==> config.mk <==
export PLATFORM = asap7
export DESIGN_NAME = superscalar_issue_ctrl
export DESIGN_NICKNAME = d
export VERILOG_FILES = /design/src/rtl/superscalar_pkg.sv /design/src/rtl/issue_hazard_unit.sv /design/src/rtl/superscalar_issue_ctrl.sv
export SDC_FILE = /design/constraint.sdc
export NUM_CORES = 1
export LEC_CHECK = 0
export ABC_AREA = 1
export BUFFER_PORTS_ARGS = -buffer_cell BUFx2_ASAP7_75t_R
export CAP_MARGIN = 10
export CORE_ASPECT_RATIO = 0.6
export CORE_MARGIN = 0.75
export CORE_UTILIZATION = 54
export CORNER = BC
export DETAILED_ROUTE_END_ITERATION = 8
export PLACE_DENSITY = 0.84
export SETUP_SLACK_MARGIN = 15.0
export SYNTH_ARGS = -nofsm -noshare
export SYNTH_HDL_FRONTEND = slang
export SYNTH_SLANG_ARGS = --single-unit
==> constraint.sdc <==
# times in ps, capacitances in fF
create_clock -name clk -period 262 [get_ports clk]
set_input_delay 39.3 -clock clk [delete_from_list [all_inputs] [get_ports clk]]
set_output_delay 39.3 -clock clk [all_outputs]
set_load 2 [all_outputs]
==> src/rtl/superscalar_pkg.sv <==
// Shared opcode constants, FSM state encoding and opcode-class helpers for the
// bundle issue controller.
package superscalar_pkg;

    localparam logic [6:0] OP_R      = 7'b0110011;
    localparam logic [6:0] OP_I      = 7'b0010011;
    localparam logic [6:0] OP_LOAD   = 7'b0000011;
    localparam logic [6:0] OP_STORE  = 7'b0100011;
    localparam logic [6:0] OP_BRANCH = 7'b1100011;
    localparam logic [6:0] OP_JAL    = 7'b1101111;
    localparam logic [6:0] OP_JALR   = 7'b1100111;
    localparam logic [6:0] OP_LUI    = 7'b0110111;
    localparam logic [6:0] OP_AUIPC  = 7'b0010111;

    typedef enum logic [2:0] {
        FETCH  = 3'd0,
        DECODE = 3'd1,
        EXEC   = 3'd2,
        MEM    = 3'd3,
        WB     = 3'd4
    } state_t;

    function automatic logic writes_rd(input logic [6:0] op);
        case (op)
            OP_R, OP_I, OP_LOAD, OP_JAL, OP_JALR, OP_LUI, OP_AUIPC: writes_rd = 1'b1;
            default:                                                writes_rd = 1'b0;
        endcase
    endfunction

    function automatic logic reads_rs1(input logic [6:0] op);
        case (op)
            OP_R, OP_I, OP_LOAD, OP_STORE, OP_BRANCH, OP_JALR: reads_rs1 = 1'b1;
            default:                                           reads_rs1 = 1'b0;
        endcase
    endfunction

    function automatic logic reads_rs2(input logic [6:0] op);
        case (op)
            OP_R, OP_STORE, OP_BRANCH: reads_rs2 = 1'b1;
            default:                   reads_rs2 = 1'b0;
        endcase
    endfunction

    function automatic logic is_mem(input logic [6:0] op);
        case (op)
            OP_LOAD, OP_STORE: is_mem = 1'b1;
            default:           is_mem = 1'b0;
        endcase
    endfunction

    function automatic logic is_ctrl(input logic [6:0] op);
        case (op)
            OP_BRANCH, OP_JAL, OP_JALR: is_ctrl = 1'b1;
            default:                    is_ctrl = 1'b0;
        endcase
    endfunction

endpackage

==> src/rtl/issue_hazard_unit.sv <==
// Combinational selection of the largest hazard-free contiguous run of pending
// lanes, starting at the lowest pending lane.
module issue_hazard_unit
    import superscalar_pkg::*;
#(
    parameter int LANES = 2
) (
    input  logic [LANES-1:0]   i_pending,
    input  logic [LANES*7-1:0] i_op,
    input  logic [LANES*5-1:0] i_rd,
    input  logic [LANES*5-1:0] i_rs1,
    input  logic [LANES*5-1:0] i_rs2,
    output logic [LANES-1:0]   o_issue_mask
);

    logic [LANES-1:0] w_mask;
    logic             w_started;
    logic             w_stop;
    logic             w_hit;

    // Does earlier lane j block later lane i from joining the same pass?
    function automatic logic pair_hazard(input logic [6:0] op_j, input logic [4:0] rd_j,
                                         input logic [6:0] op_i, input logic [4:0] rd_i,
                                         input logic [4:0] rs1_i, input logic [4:0] rs2_i);
        logic w_j_dst;
        w_j_dst     = writes_rd(op_j) && (rd_j != 5'd0);
        pair_hazard = (w_j_dst && reads_rs1(op_i) && (rs1_i == rd_j))
                   || (w_j_dst && reads_rs2(op_i) && (rs2_i == rd_j))
                   || (w_j_dst && writes_rd(op_i) && (rd_i == rd_j))
                   || (is_mem(op_j) && is_mem(op_i))
                   || is_ctrl(op_j);
    endfunction

    // Grow the run lane by lane; the first blocked or non-pending lane ends it.
    always_comb begin
        w_mask    = {LANES{1'b0}};
        w_started = 1'b0;
        w_stop    = 1'b0;
        w_hit     = 1'b0;
        for (int i = 0; i < LANES; i++) begin
            w_hit = 1'b0;
            for (int j = 0; j < LANES; j++) begin
                if ((j < i) && w_mask[j] &&
                    pair_hazard(i_op[7*j +: 7], i_rd[5*j +: 5], i_op[7*i +: 7],
                                i_rd[5*i +: 5], i_rs1[5*i +: 5], i_rs2[5*i +: 5])) begin
                    w_hit = 1'b1;
                end else begin
                    w_hit = w_hit;
                end
            end
            if (!i_pending[i]) begin
                w_stop = w_stop | w_started;
            end else if (!w_started) begin
                w_mask[i] = 1'b1;
                w_started = 1'b1;
            end else if (w_stop || w_hit) begin
                w_stop = 1'b1;
            end else begin
                w_mask[i] = 1'b1;
            end
        end
    end

    assign o_issue_mask = w_mask;

endmodule

==> src/rtl/superscalar_issue_ctrl.sv <==
// N-lane in-order bundle issue controller: issues the hazard-free prefix of a
// bundle per pass and replays the remaining lanes until the bundle retires.
module superscalar_issue_ctrl
    import superscalar_pkg::*;
#(
    parameter  int LANES = 2,
    parameter  int CNT_W = 16,
    localparam int RL_W  = (LANES > 1) ? $clog2(LANES) : 1
) (
    input  logic               clk,
    input  logic               reset,
    input  logic               fetch_valid,
    input  logic [LANES*7-1:0] op,
    input  logic [LANES*5-1:0] rd,
    input  logic [LANES*5-1:0] rs1,
    input  logic [LANES*5-1:0] rs2,
    input  logic [LANES-1:0]   branch_taken,
    input  logic               mem_ready,
    output logic               ir_write,
    output logic               pc_write,
    output logic               pc_redirect,
    output logic [RL_W-1:0]    redirect_lane,
    output logic [LANES-1:0]   issue_mask,
    output logic [LANES-1:0]   reg_write,
    output logic [LANES-1:0]   mem_write,
    output logic [2:0]         state,
    output logic [CNT_W-1:0]   replay_cnt
);

    state_t            r_state;
    state_t            w_next;
    logic [LANES-1:0]  r_pending;
    logic [LANES-1:0]  r_issue;
    logic              r_taken;
    logic [RL_W-1:0]   r_tlane;
    logic [CNT_W-1:0]  r_replay;

    logic [LANES-1:0]  w_issue;
    logic [LANES-1:0]  w_remain;
    logic [LANES-1:0]  w_wr_lanes;
    logic [LANES-1:0]  w_st_lanes;
    logic [LANES-1:0]  w_mem_lanes;
    logic [LANES-1:0]  w_take_lanes;
    logic [RL_W-1:0]   w_take_idx;

    issue_hazard_unit #(.LANES(LANES)) u_hazard (
        .i_pending    (r_pending),
        .i_op         (op),
        .i_rd         (rd),
        .i_rs1        (rs1),
        .i_rs2        (rs2),
        .o_issue_mask (w_issue)
    );

    assign w_remain = r_pending & ~r_issue;

    // Per-lane opcode classes and the (single) redirecting lane of this pass.
    always_comb begin
        w_wr_lanes   = {LANES{1'b0}};
        w_st_lanes   = {LANES{1'b0}};
        w_mem_lanes  = {LANES{1'b0}};
        w_take_lanes = {LANES{1'b0}};
        w_take_idx   = {RL_W{1'b0}};
        for (int i = 0; i < LANES; i++) begin
            w_wr_lanes[i]   = writes_rd(op[7*i +: 7]);
            w_st_lanes[i]   = (op[7*i +: 7] == OP_STORE);
            w_mem_lanes[i]  = is_mem(op[7*i +: 7]);
            w_take_lanes[i] = r_issue[i] && (((op[7*i +: 7] == OP_BRANCH) && branch_taken[i])
                                           || (op[7*i +: 7] == OP_JAL)
                                           || (op[7*i +: 7] == OP_JALR));
            if (w_take_lanes[i]) begin
                w_take_idx = RL_W'(i);
            end else begin
                w_take_idx = w_take_idx;
            end
        end
    end

    // Next-state and strobe decode; strobes follow the registered state so reset drops them at once.
    always_comb begin
        w_next        = r_state;
        ir_write      = 1'b0;
        pc_write      = 1'b0;
        pc_redirect   = 1'b0;
        redirect_lane = {RL_W{1'b0}};
        reg_write     = {LANES{1'b0}};
        mem_write     = {LANES{1'b0}};
        case (r_state)
            FETCH: begin
                if (fetch_valid && reset) begin
                    ir_write = 1'b1;
                    w_next   = DECODE;
                end else begin
                    w_next = FETCH;
                end
            end
            DECODE: w_next = EXEC;
            EXEC: begin
                if (|(r_issue & w_mem_lanes)) begin
                    w_next = MEM;
                end else begin
                    w_next = WB;
                end
            end
            MEM: begin
                mem_write = r_issue & w_st_lanes;
                if (mem_ready) begin
                    w_next = WB;
                end else begin
                    w_next = MEM;
                end
            end
            WB: begin
                reg_write = r_issue & w_wr_lanes;
                if (r_taken) begin
                    pc_write      = 1'b1;
                    pc_redirect   = 1'b1;
                    redirect_lane = r_tlane;
                    w_next        = FETCH;
                end else if (w_remain == {LANES{1'b0}}) begin
                    pc_write = 1'b1;
                    w_next   = FETCH;
                end else begin
                    w_next = DECODE;
                end
            end
            default: w_next = FETCH;
        endcase
    end

    // FSM state register.
    always_ff @(posedge clk or negedge reset) begin
        if (!reset) begin
            r_state <= FETCH;
        end else begin
            r_state <= w_next;
        end
    end

    // Bundle bookkeeping: pending lanes, issued pass, redirect capture, replay counter.
    always_ff @(posedge clk or negedge reset) begin
        if (!reset) begin
            r_pending <= {LANES{1'b0}};
            r_issue   <= {LANES{1'b0}};
            r_taken   <= 1'b0;
            r_tlane   <= {RL_W{1'b0}};
            r_replay  <= {CNT_W{1'b0}};
        end else begin
            case (r_state)
                FETCH: begin
                    if (fetch_valid) begin
                        r_pending <= {LANES{1'b1}};
                    end
                end
                DECODE: begin
                    r_issue <= w_issue;
                    if ((w_issue != r_pending) && (r_replay != {CNT_W{1'b1}})) begin
                        r_replay <= r_replay + {{(CNT_W-1){1'b0}}, 1'b1};
                    end
                end
                EXEC: begin
                    r_taken <= |w_take_lanes;
                    r_tlane <= w_take_idx;
                end
                WB: begin
                    if (r_taken || (w_remain == {LANES{1'b0}})) begin
                        r_pending <= {LANES{1'b0}};
                        r_issue   <= {LANES{1'b0}};
                        r_taken   <= 1'b0;
                    end else begin
                        r_pending <= w_remain;
                    end
                end
                default: begin
                    r_pending <= r_pending;
                end
            endcase
        end
    end

    assign issue_mask = r_issue;
    assign state      = r_state;
    assign replay_cnt = r_replay;

endmodule

==> impl_metrics.toml, run 1 <==
[outcome]
outcome = "complete, no violations"

[sta]
worstMarginPinSlew_ps = 74.7
relSlewSlack_pct = 76.6
slew_violations = 0
clock_skew_ps = 3.85
timing.fmax_mhz = 4240
post-route-period-util_pct = 90.1
fin_setup_tns_ps = 0
rsz0062_at_grt = "false"
min_period_ps = 236
setup_slack_ps = 25.9
finalHoldViolations = 0
finalSetupViolations = 0
hold_ws_ps = 12.5

[final_layout]
final_net_count = 432
diodes = 0
mostFrequentLayoutCell = "BUFx2"
postLayoutCoreUtil_pct = 66.6
drive_gt1_share_pct = 36.0
n_fill_cell = 366
layout_common_cells = "71 x BUFx2, 45 x INVx1, 41 x OAI21x1, 30 x NOR2x1"
area_delta_synth_final_pct = 21.7
final_area_sq_um = 43.3

[route]
wl_microns = 716
wl_per_cell_microns = 1.68
first_pass_iters = 4
vias = 2778
drc = 0
dr.first_iter.drc_count = 48
drtAntennaViolNets = 0
vias_per_cell = 6.51

[floorplan]
core_area_sq_um = 65.1
io_pins = 79
die-area_sq_um = 93.3
rows = 23
die_width_microns = 12.0
die_h_microns = 7.79
start_util_pct = 54.7

[clocking]
cts_tree = "done"
cts_buffers = 3
cts.path.max_buffers = 2
clock-sinks = 25
root_buffer = "BUFx2"
hold_buffers = 0
path_clk_slew_ps = 34
htree_num_levels = 1
clk_latency_ps = 39

[power]
intPower_mw = 0.291
powerDensity_nw_per_um2 = 12100
p_comb_share_pct = 56.2
swShare_pct = 44.5
clock_power_share_pct = 12.8
seqPwrFrac_pct = 30.9
leakage_nw = 25.2
power_switching_mw = 0.233
vdd_ir_drop_max_uv = 8780

[synthesis]
syn_inst = 281
avgSynthCellArea_sq_um = 0.127
syn_area_sq_um = 35.6
ys_seq_area_share_pct = 26.6
synth-warning-count = 1
yosys.cell_types.count = 32
synth-seq-cells = 25

[global_routing]
grt_busiest_layer = "M2"
grt_pass1_wl_microns = 1160
grt_start_max_net_pins = 26
grtUsageTotal_pct = 9.53
gr-usage-m2_pct = 25.4
globalRoutem3Util_pct = 16.4
grt_overflow_total = 0
use_m4_pct = 2.90
first_global_vias = 2560

[placed_design]
hpwl_microns = 603
numPortBuffers = 68
place_area_sq_um = 42.8
gp_congestion = 0.573
pre_cts_ws_ps = 23.6

[worst_setup_path]
rrSetupSlack_ps = 28
crit_path_end_kind = "primary output"
crit_fanout = 6
r2r-end = "replay_cnt[9]"
crit_start = "state[2]"
r2r_start = "replay_cnt[1]"
cp-start-kind = "register"
critPathArrivalTime_ps = 197
required_ps = 223
worst-setup-path-type = "register to primary output"
r2r_cells = 8
critPathCapture = "pc_write"

[min_path]
hp-class = "input pin to register"

[flow_run]
cap_violations = 0
[power groups by stage]
stage | Clock (mW) | Sequential [mW] | Combinational [mW]
after floorplan | 0 | 0.164 | 0.227
after global placement | 0 | 0.166 | 0.282
after detailed placement | 0 | 0.167 | 0.285
after CTS | 0.0678 | 0.163 | 0.286
after global routing | 0.0712 | 0.164 | 0.309
final | 0.0673 | 0.162 | 0.295
[cell usage after synthesis]
cell         instances  area share [%]
AND2x2               5             1.2
AND3x1              15             3.7
AND5x1               3            0.98
AO21x1               7             1.7
AO221x1              2            0.82
AO22x1               1            0.37
AOI21x1             12             3.9
BUFx12f              1            0.74
BUFx6f               2            0.82
DFFASRHQNx1         25              27
INVx1               45             5.5
INVx2                3            0.49
INVx3                3            0.61
INVx8                1            0.41
NAND2x1             23             5.7
NAND2x2              1            0.41
NAND3x1              7             3.2
NAND3x2              2             1.6
NOR2x1              30             7.4
NOR2x2               4             1.6
NOR3x1               3             1.4
OA211x2              3            0.98
OA21x2               4             1.1
OA22x2               2            0.82
OAI21x1             41              13
OAI22x1              1            0.41
OR2x2                3            0.74
OR3x1                3            0.74
OR4x1                1            0.29
TIEHIx1              1            0.12
XNOR2x2              6             2.7
XOR2x2              21             9.5
[area by class of cell]
cell class	count	area, sq um	share of cell area, %
Timing Repair Buffer	75	5.57	12.9
Clock buffer	3	0.219	0.505
Tap cell	46	1.34	3.10
Inverter	52	2.51	5.79
Sequential cell	25	9.48	21.9
Tie cell	25	1.09	2.52
Multi-Input combinational cell	200	23.0	53.1
Clock inverter	1	0.0875	0.202
[state kept, by name, summed over array words and instances (netlist names)]
signal / count
replay_cnt: 16
issue_mask: 2
r_taken: 1
r_pending: 2
r_tlane: 1
state: 3
[critical path, cell delays in order (launching register included)]
cell         delay [ps]
DFFASRHQNx1          56
INVx1                16
AND3x1               32
INVx1                21
NOR2x1               16
BUFx2                18
[worst min path at each step]
stage,startpoint,depth (start not counted),slack (ps),end
after CTS,mem_ready,2,12,state[2]
after floorplan,reset,0,22,issue_mask[0]
after global placement,replay_cnt[15],1,37,replay_cnt[15]
final,mem_ready,2,13,state[2]
after detailed placement,replay_cnt[15],1,37,replay_cnt[15]
after global routing,mem_ready,2,10,state[2]
[metal layers]
layer	up-vias	part of all wire [%]	wire [microns]
M5	0	3.6	26
M2	1450	40	289
M6	0	0	0
M3	206	42	303
M4	38	14	98
M7	-	0	0
M1	1084	-	-
[cell families (layout without fill, tap and decap cells)]
group / Yosys count / in the layout / share of synthesized area [%]
DFF: 25 / 25 / 26.6
buffers and inverters: 55 / 131 / 8.60
AOI/OAI and AO/OA: 73 / 73 / 23.6
xor gates and xnor gates: 27 / 27 / 12.2
and+or+nand+nor: 100 / 100 / 28.9
other: 1 / 25 / 0.123
[metrics by stage]
stage          power, mW  instances
6_report           0.524        427
3_3_place_gp       0.448        421
2_1_floorplan      0.391        305
3_5_place_dp       0.452        421
4_1_cts            0.516        425
5_1_grt            0.545        427
[what timing repair did]
| item | 4_1_cts | 5_1_grt |
|---|---|---|
| gates resized for setup | 0 | 0 |
| setup buffers | 0 | 2 |
| setup endpoints to repair | 0 | 3 |
No activity file was read; power rests on OpenSTA's default activity.
==> inputs of run 2 (changes only) <==
==> constraint.sdc (replaced) <==
# times in ps, capacitances in fF
create_clock -name clk -period 270 [get_ports clk]
set_input_delay 40.5 -clock clk [delete_from_list [all_inputs] [get_ports clk]]
set_output_delay 40.5 -clock clk [all_outputs]
set_load 2 [all_outputs]
==> run 2 against run 1 <==
Compared with the run above:
- worst setup slack lost 3.4 ps
- global-route usage increased by 0.16 points
- core utilization decreased by 0.27 points
- sequential share of layout area is 0.089 points higher
- cell area decreased by 0.40%
- sequential power down 3%
- clock skew increased by 0.88 ps
- via count rose by 3.1%
- combinational power is 4% lower
- total power shrank 3.4%
- clock power decreased by 3%
- critical endpoint is now replay_cnt[14]
==> impl_metrics.toml, run 2 (synthesis results as in run 1) <==
[clocking]
htree_num_levels = 1
path_clk_slew_ps = 35
cts_buffers = 3
cts.repair.resized = 0
cts_tree = "done"
root_buffer = "BUFx2"
clk_latency_ps = 39
cts.path.max_buffers = 2
clock-sinks = 25

[sta]
relSlewSlack_pct = 76.4
post-route-period-util_pct = 91.7
finalSetupViolations = 0
worstMarginPinSlew_ps = 75.6
rsz0062_at_grt = "false"
hold_ws_ps = 13.3
min_period_ps = 247
timing.fmax_mhz = 4040
clock_skew_ps = 4.73
fin_setup_tns_ps = 0
slew_violations = 0
finalHoldViolations = 0

[worst_setup_path]
crit_family = "simple AND/OR/NAND/NOR gates"
critPathArrivalTime_ps = 272
r2r_start = "replay_cnt[1]"
crit_path_end_kind = "register"
worstPathBufferInverterCount = 0
crit_cells = 8
r2r_cells = 8
rrSetupSlack_ps = 23
cp_common_cell = "NOR3x1"
max_stage_delay_ps = 59
cp-start-kind = "register"
crit_fanout = 15
crit_chain = "NOR2x2, NAND3x2, NOR3x1, NAND3x1, NOR3x1, AOI21x1, NAND2x2, OAI21x1"
worst_path_max_delay_cell = "DFFASRHQNx1"
required_ps = 295
worst-setup-path-type = "register to register"
r2r-end = "replay_cnt[14]"

[placed_design]
place_area_sq_um = 42.7
hpwl_microns = 609
numPortBuffers = 68
gp_congestion = 0.575
place_inst = 420

[min_path]
hp-class = "input pin to register"
min_from = "mem_ready"
min_to = "state[2]"
holdPathStages = 2

[floorplan]
die_h_microns = 7.79
rows = 23
die-area_sq_um = 93.3
die_width_microns = 12.0
start_util_pct = 54.7
io_pins = 79
core_area_sq_um = 65.1

[final_layout]
largest_register_ffs = 16
final_net_count = 430
layout_common_cells = "71 x BUFx2, 45 x INVx1, 41 x OAI21x1, 30 x NOR2x1"
mostFrequentLayoutCell = "BUFx2"
n_fill_cell = 376
diodes = 0
stdcell_count = 425
final_area_sq_um = 43.1
area_delta_synth_final_pct = 21.2
drive_gt1_share_pct = 35.6

[flow_run]
cap_violations = 0

[route]
first_pass_iters = 4
vias = 2863
wl_m2_microns = 299
highest_layer = "M5"
vias_per_cell = 6.74
wl_microns = 720
wl_m3_microns = 311
wl_per_cell_microns = 1.69
wl_m4_microns = 81
drc = 0
dr.first_iter.drc_count = 76
drtAntennaViolNets = 0

[global_routing]
grt_pass1_wl_microns = 1180
first_global_vias = 2615
grt_start_max_net_pins = 26
grtUsageTotal_pct = 9.69
grt_overflow_total = 0

[power]
powerDensity_nw_per_um2 = 11700
vdd_ir_drop_max_uv = 7890
leakage_nw = 24.9

[outcome]
outcome = "complete, no violations"
run 2: changes by cell type in the layout (fill, tap and decap cells not counted):
cell   delta
BUFx3     -2
run 2: worst max-delay path by stage:
stage | start | endpoint | slack [ps]
floorplan | replay_cnt[0] | replay_cnt[14] | 42
global placement | replay_cnt[0] | replay_cnt[14] | 30
detailed placement | op[10] | replay_cnt[4] | 27
CTS | replay_cnt[0] | replay_cnt[14] | 23
global route | replay_cnt[1] | replay_cnt[8] | 16
finish | replay_cnt[1] | replay_cnt[14] | 23
run 2: routing by layer:
metal	track usage, %	vias up
M1	-	1080
M2	25.3	1546
M3	17.4	199
M4	2.73	38
M5	1.64	0
M6	0	0
M7	0	-
run 2: metrics by stage:
stage	utilization [%]	worst slack [ps]	total power, mW
global route	66.3	15.9	0.526
finish	66.3	22.5	0.506
floorplan	-	41.6	0.379
detailed placement	65.7	27.1	0.439
global placement	65.7	30.0	0.435
CTS	66.2	23.1	0.502
run 2: where the power goes:
part	total, mW	internal (mW)	leakage, nW	switching [mW]
clock network	0.0655	0.0181	0.196	0.0474
logic	0.283	0.126	22.1	0.157
registers	0.157	0.136	2.66	0.0217
run 2: cell type report:
type | instances | area, sq um | share of cell area [%]
tap | 46 | 1.34 | 3.11
timing repair buffer | 73 | 5.39 | 12.5
clock inverter | 1 | 0.0875 | 0.203
multi-input combinational | 200 | 23.0 | 53.4
inverter | 52 | 2.51 | 5.81
tie | 25 | 1.09 | 2.53
clock buffer | 3 | 0.219 | 0.507
sequential | 25 | 9.48 | 22.0
run 2: timing repair:
action | 4_1_cts | 5_1_grt
hold buffers | 0 | 0
setup buffers | 0 | 1
setup endpoints to repair | 0 | 7
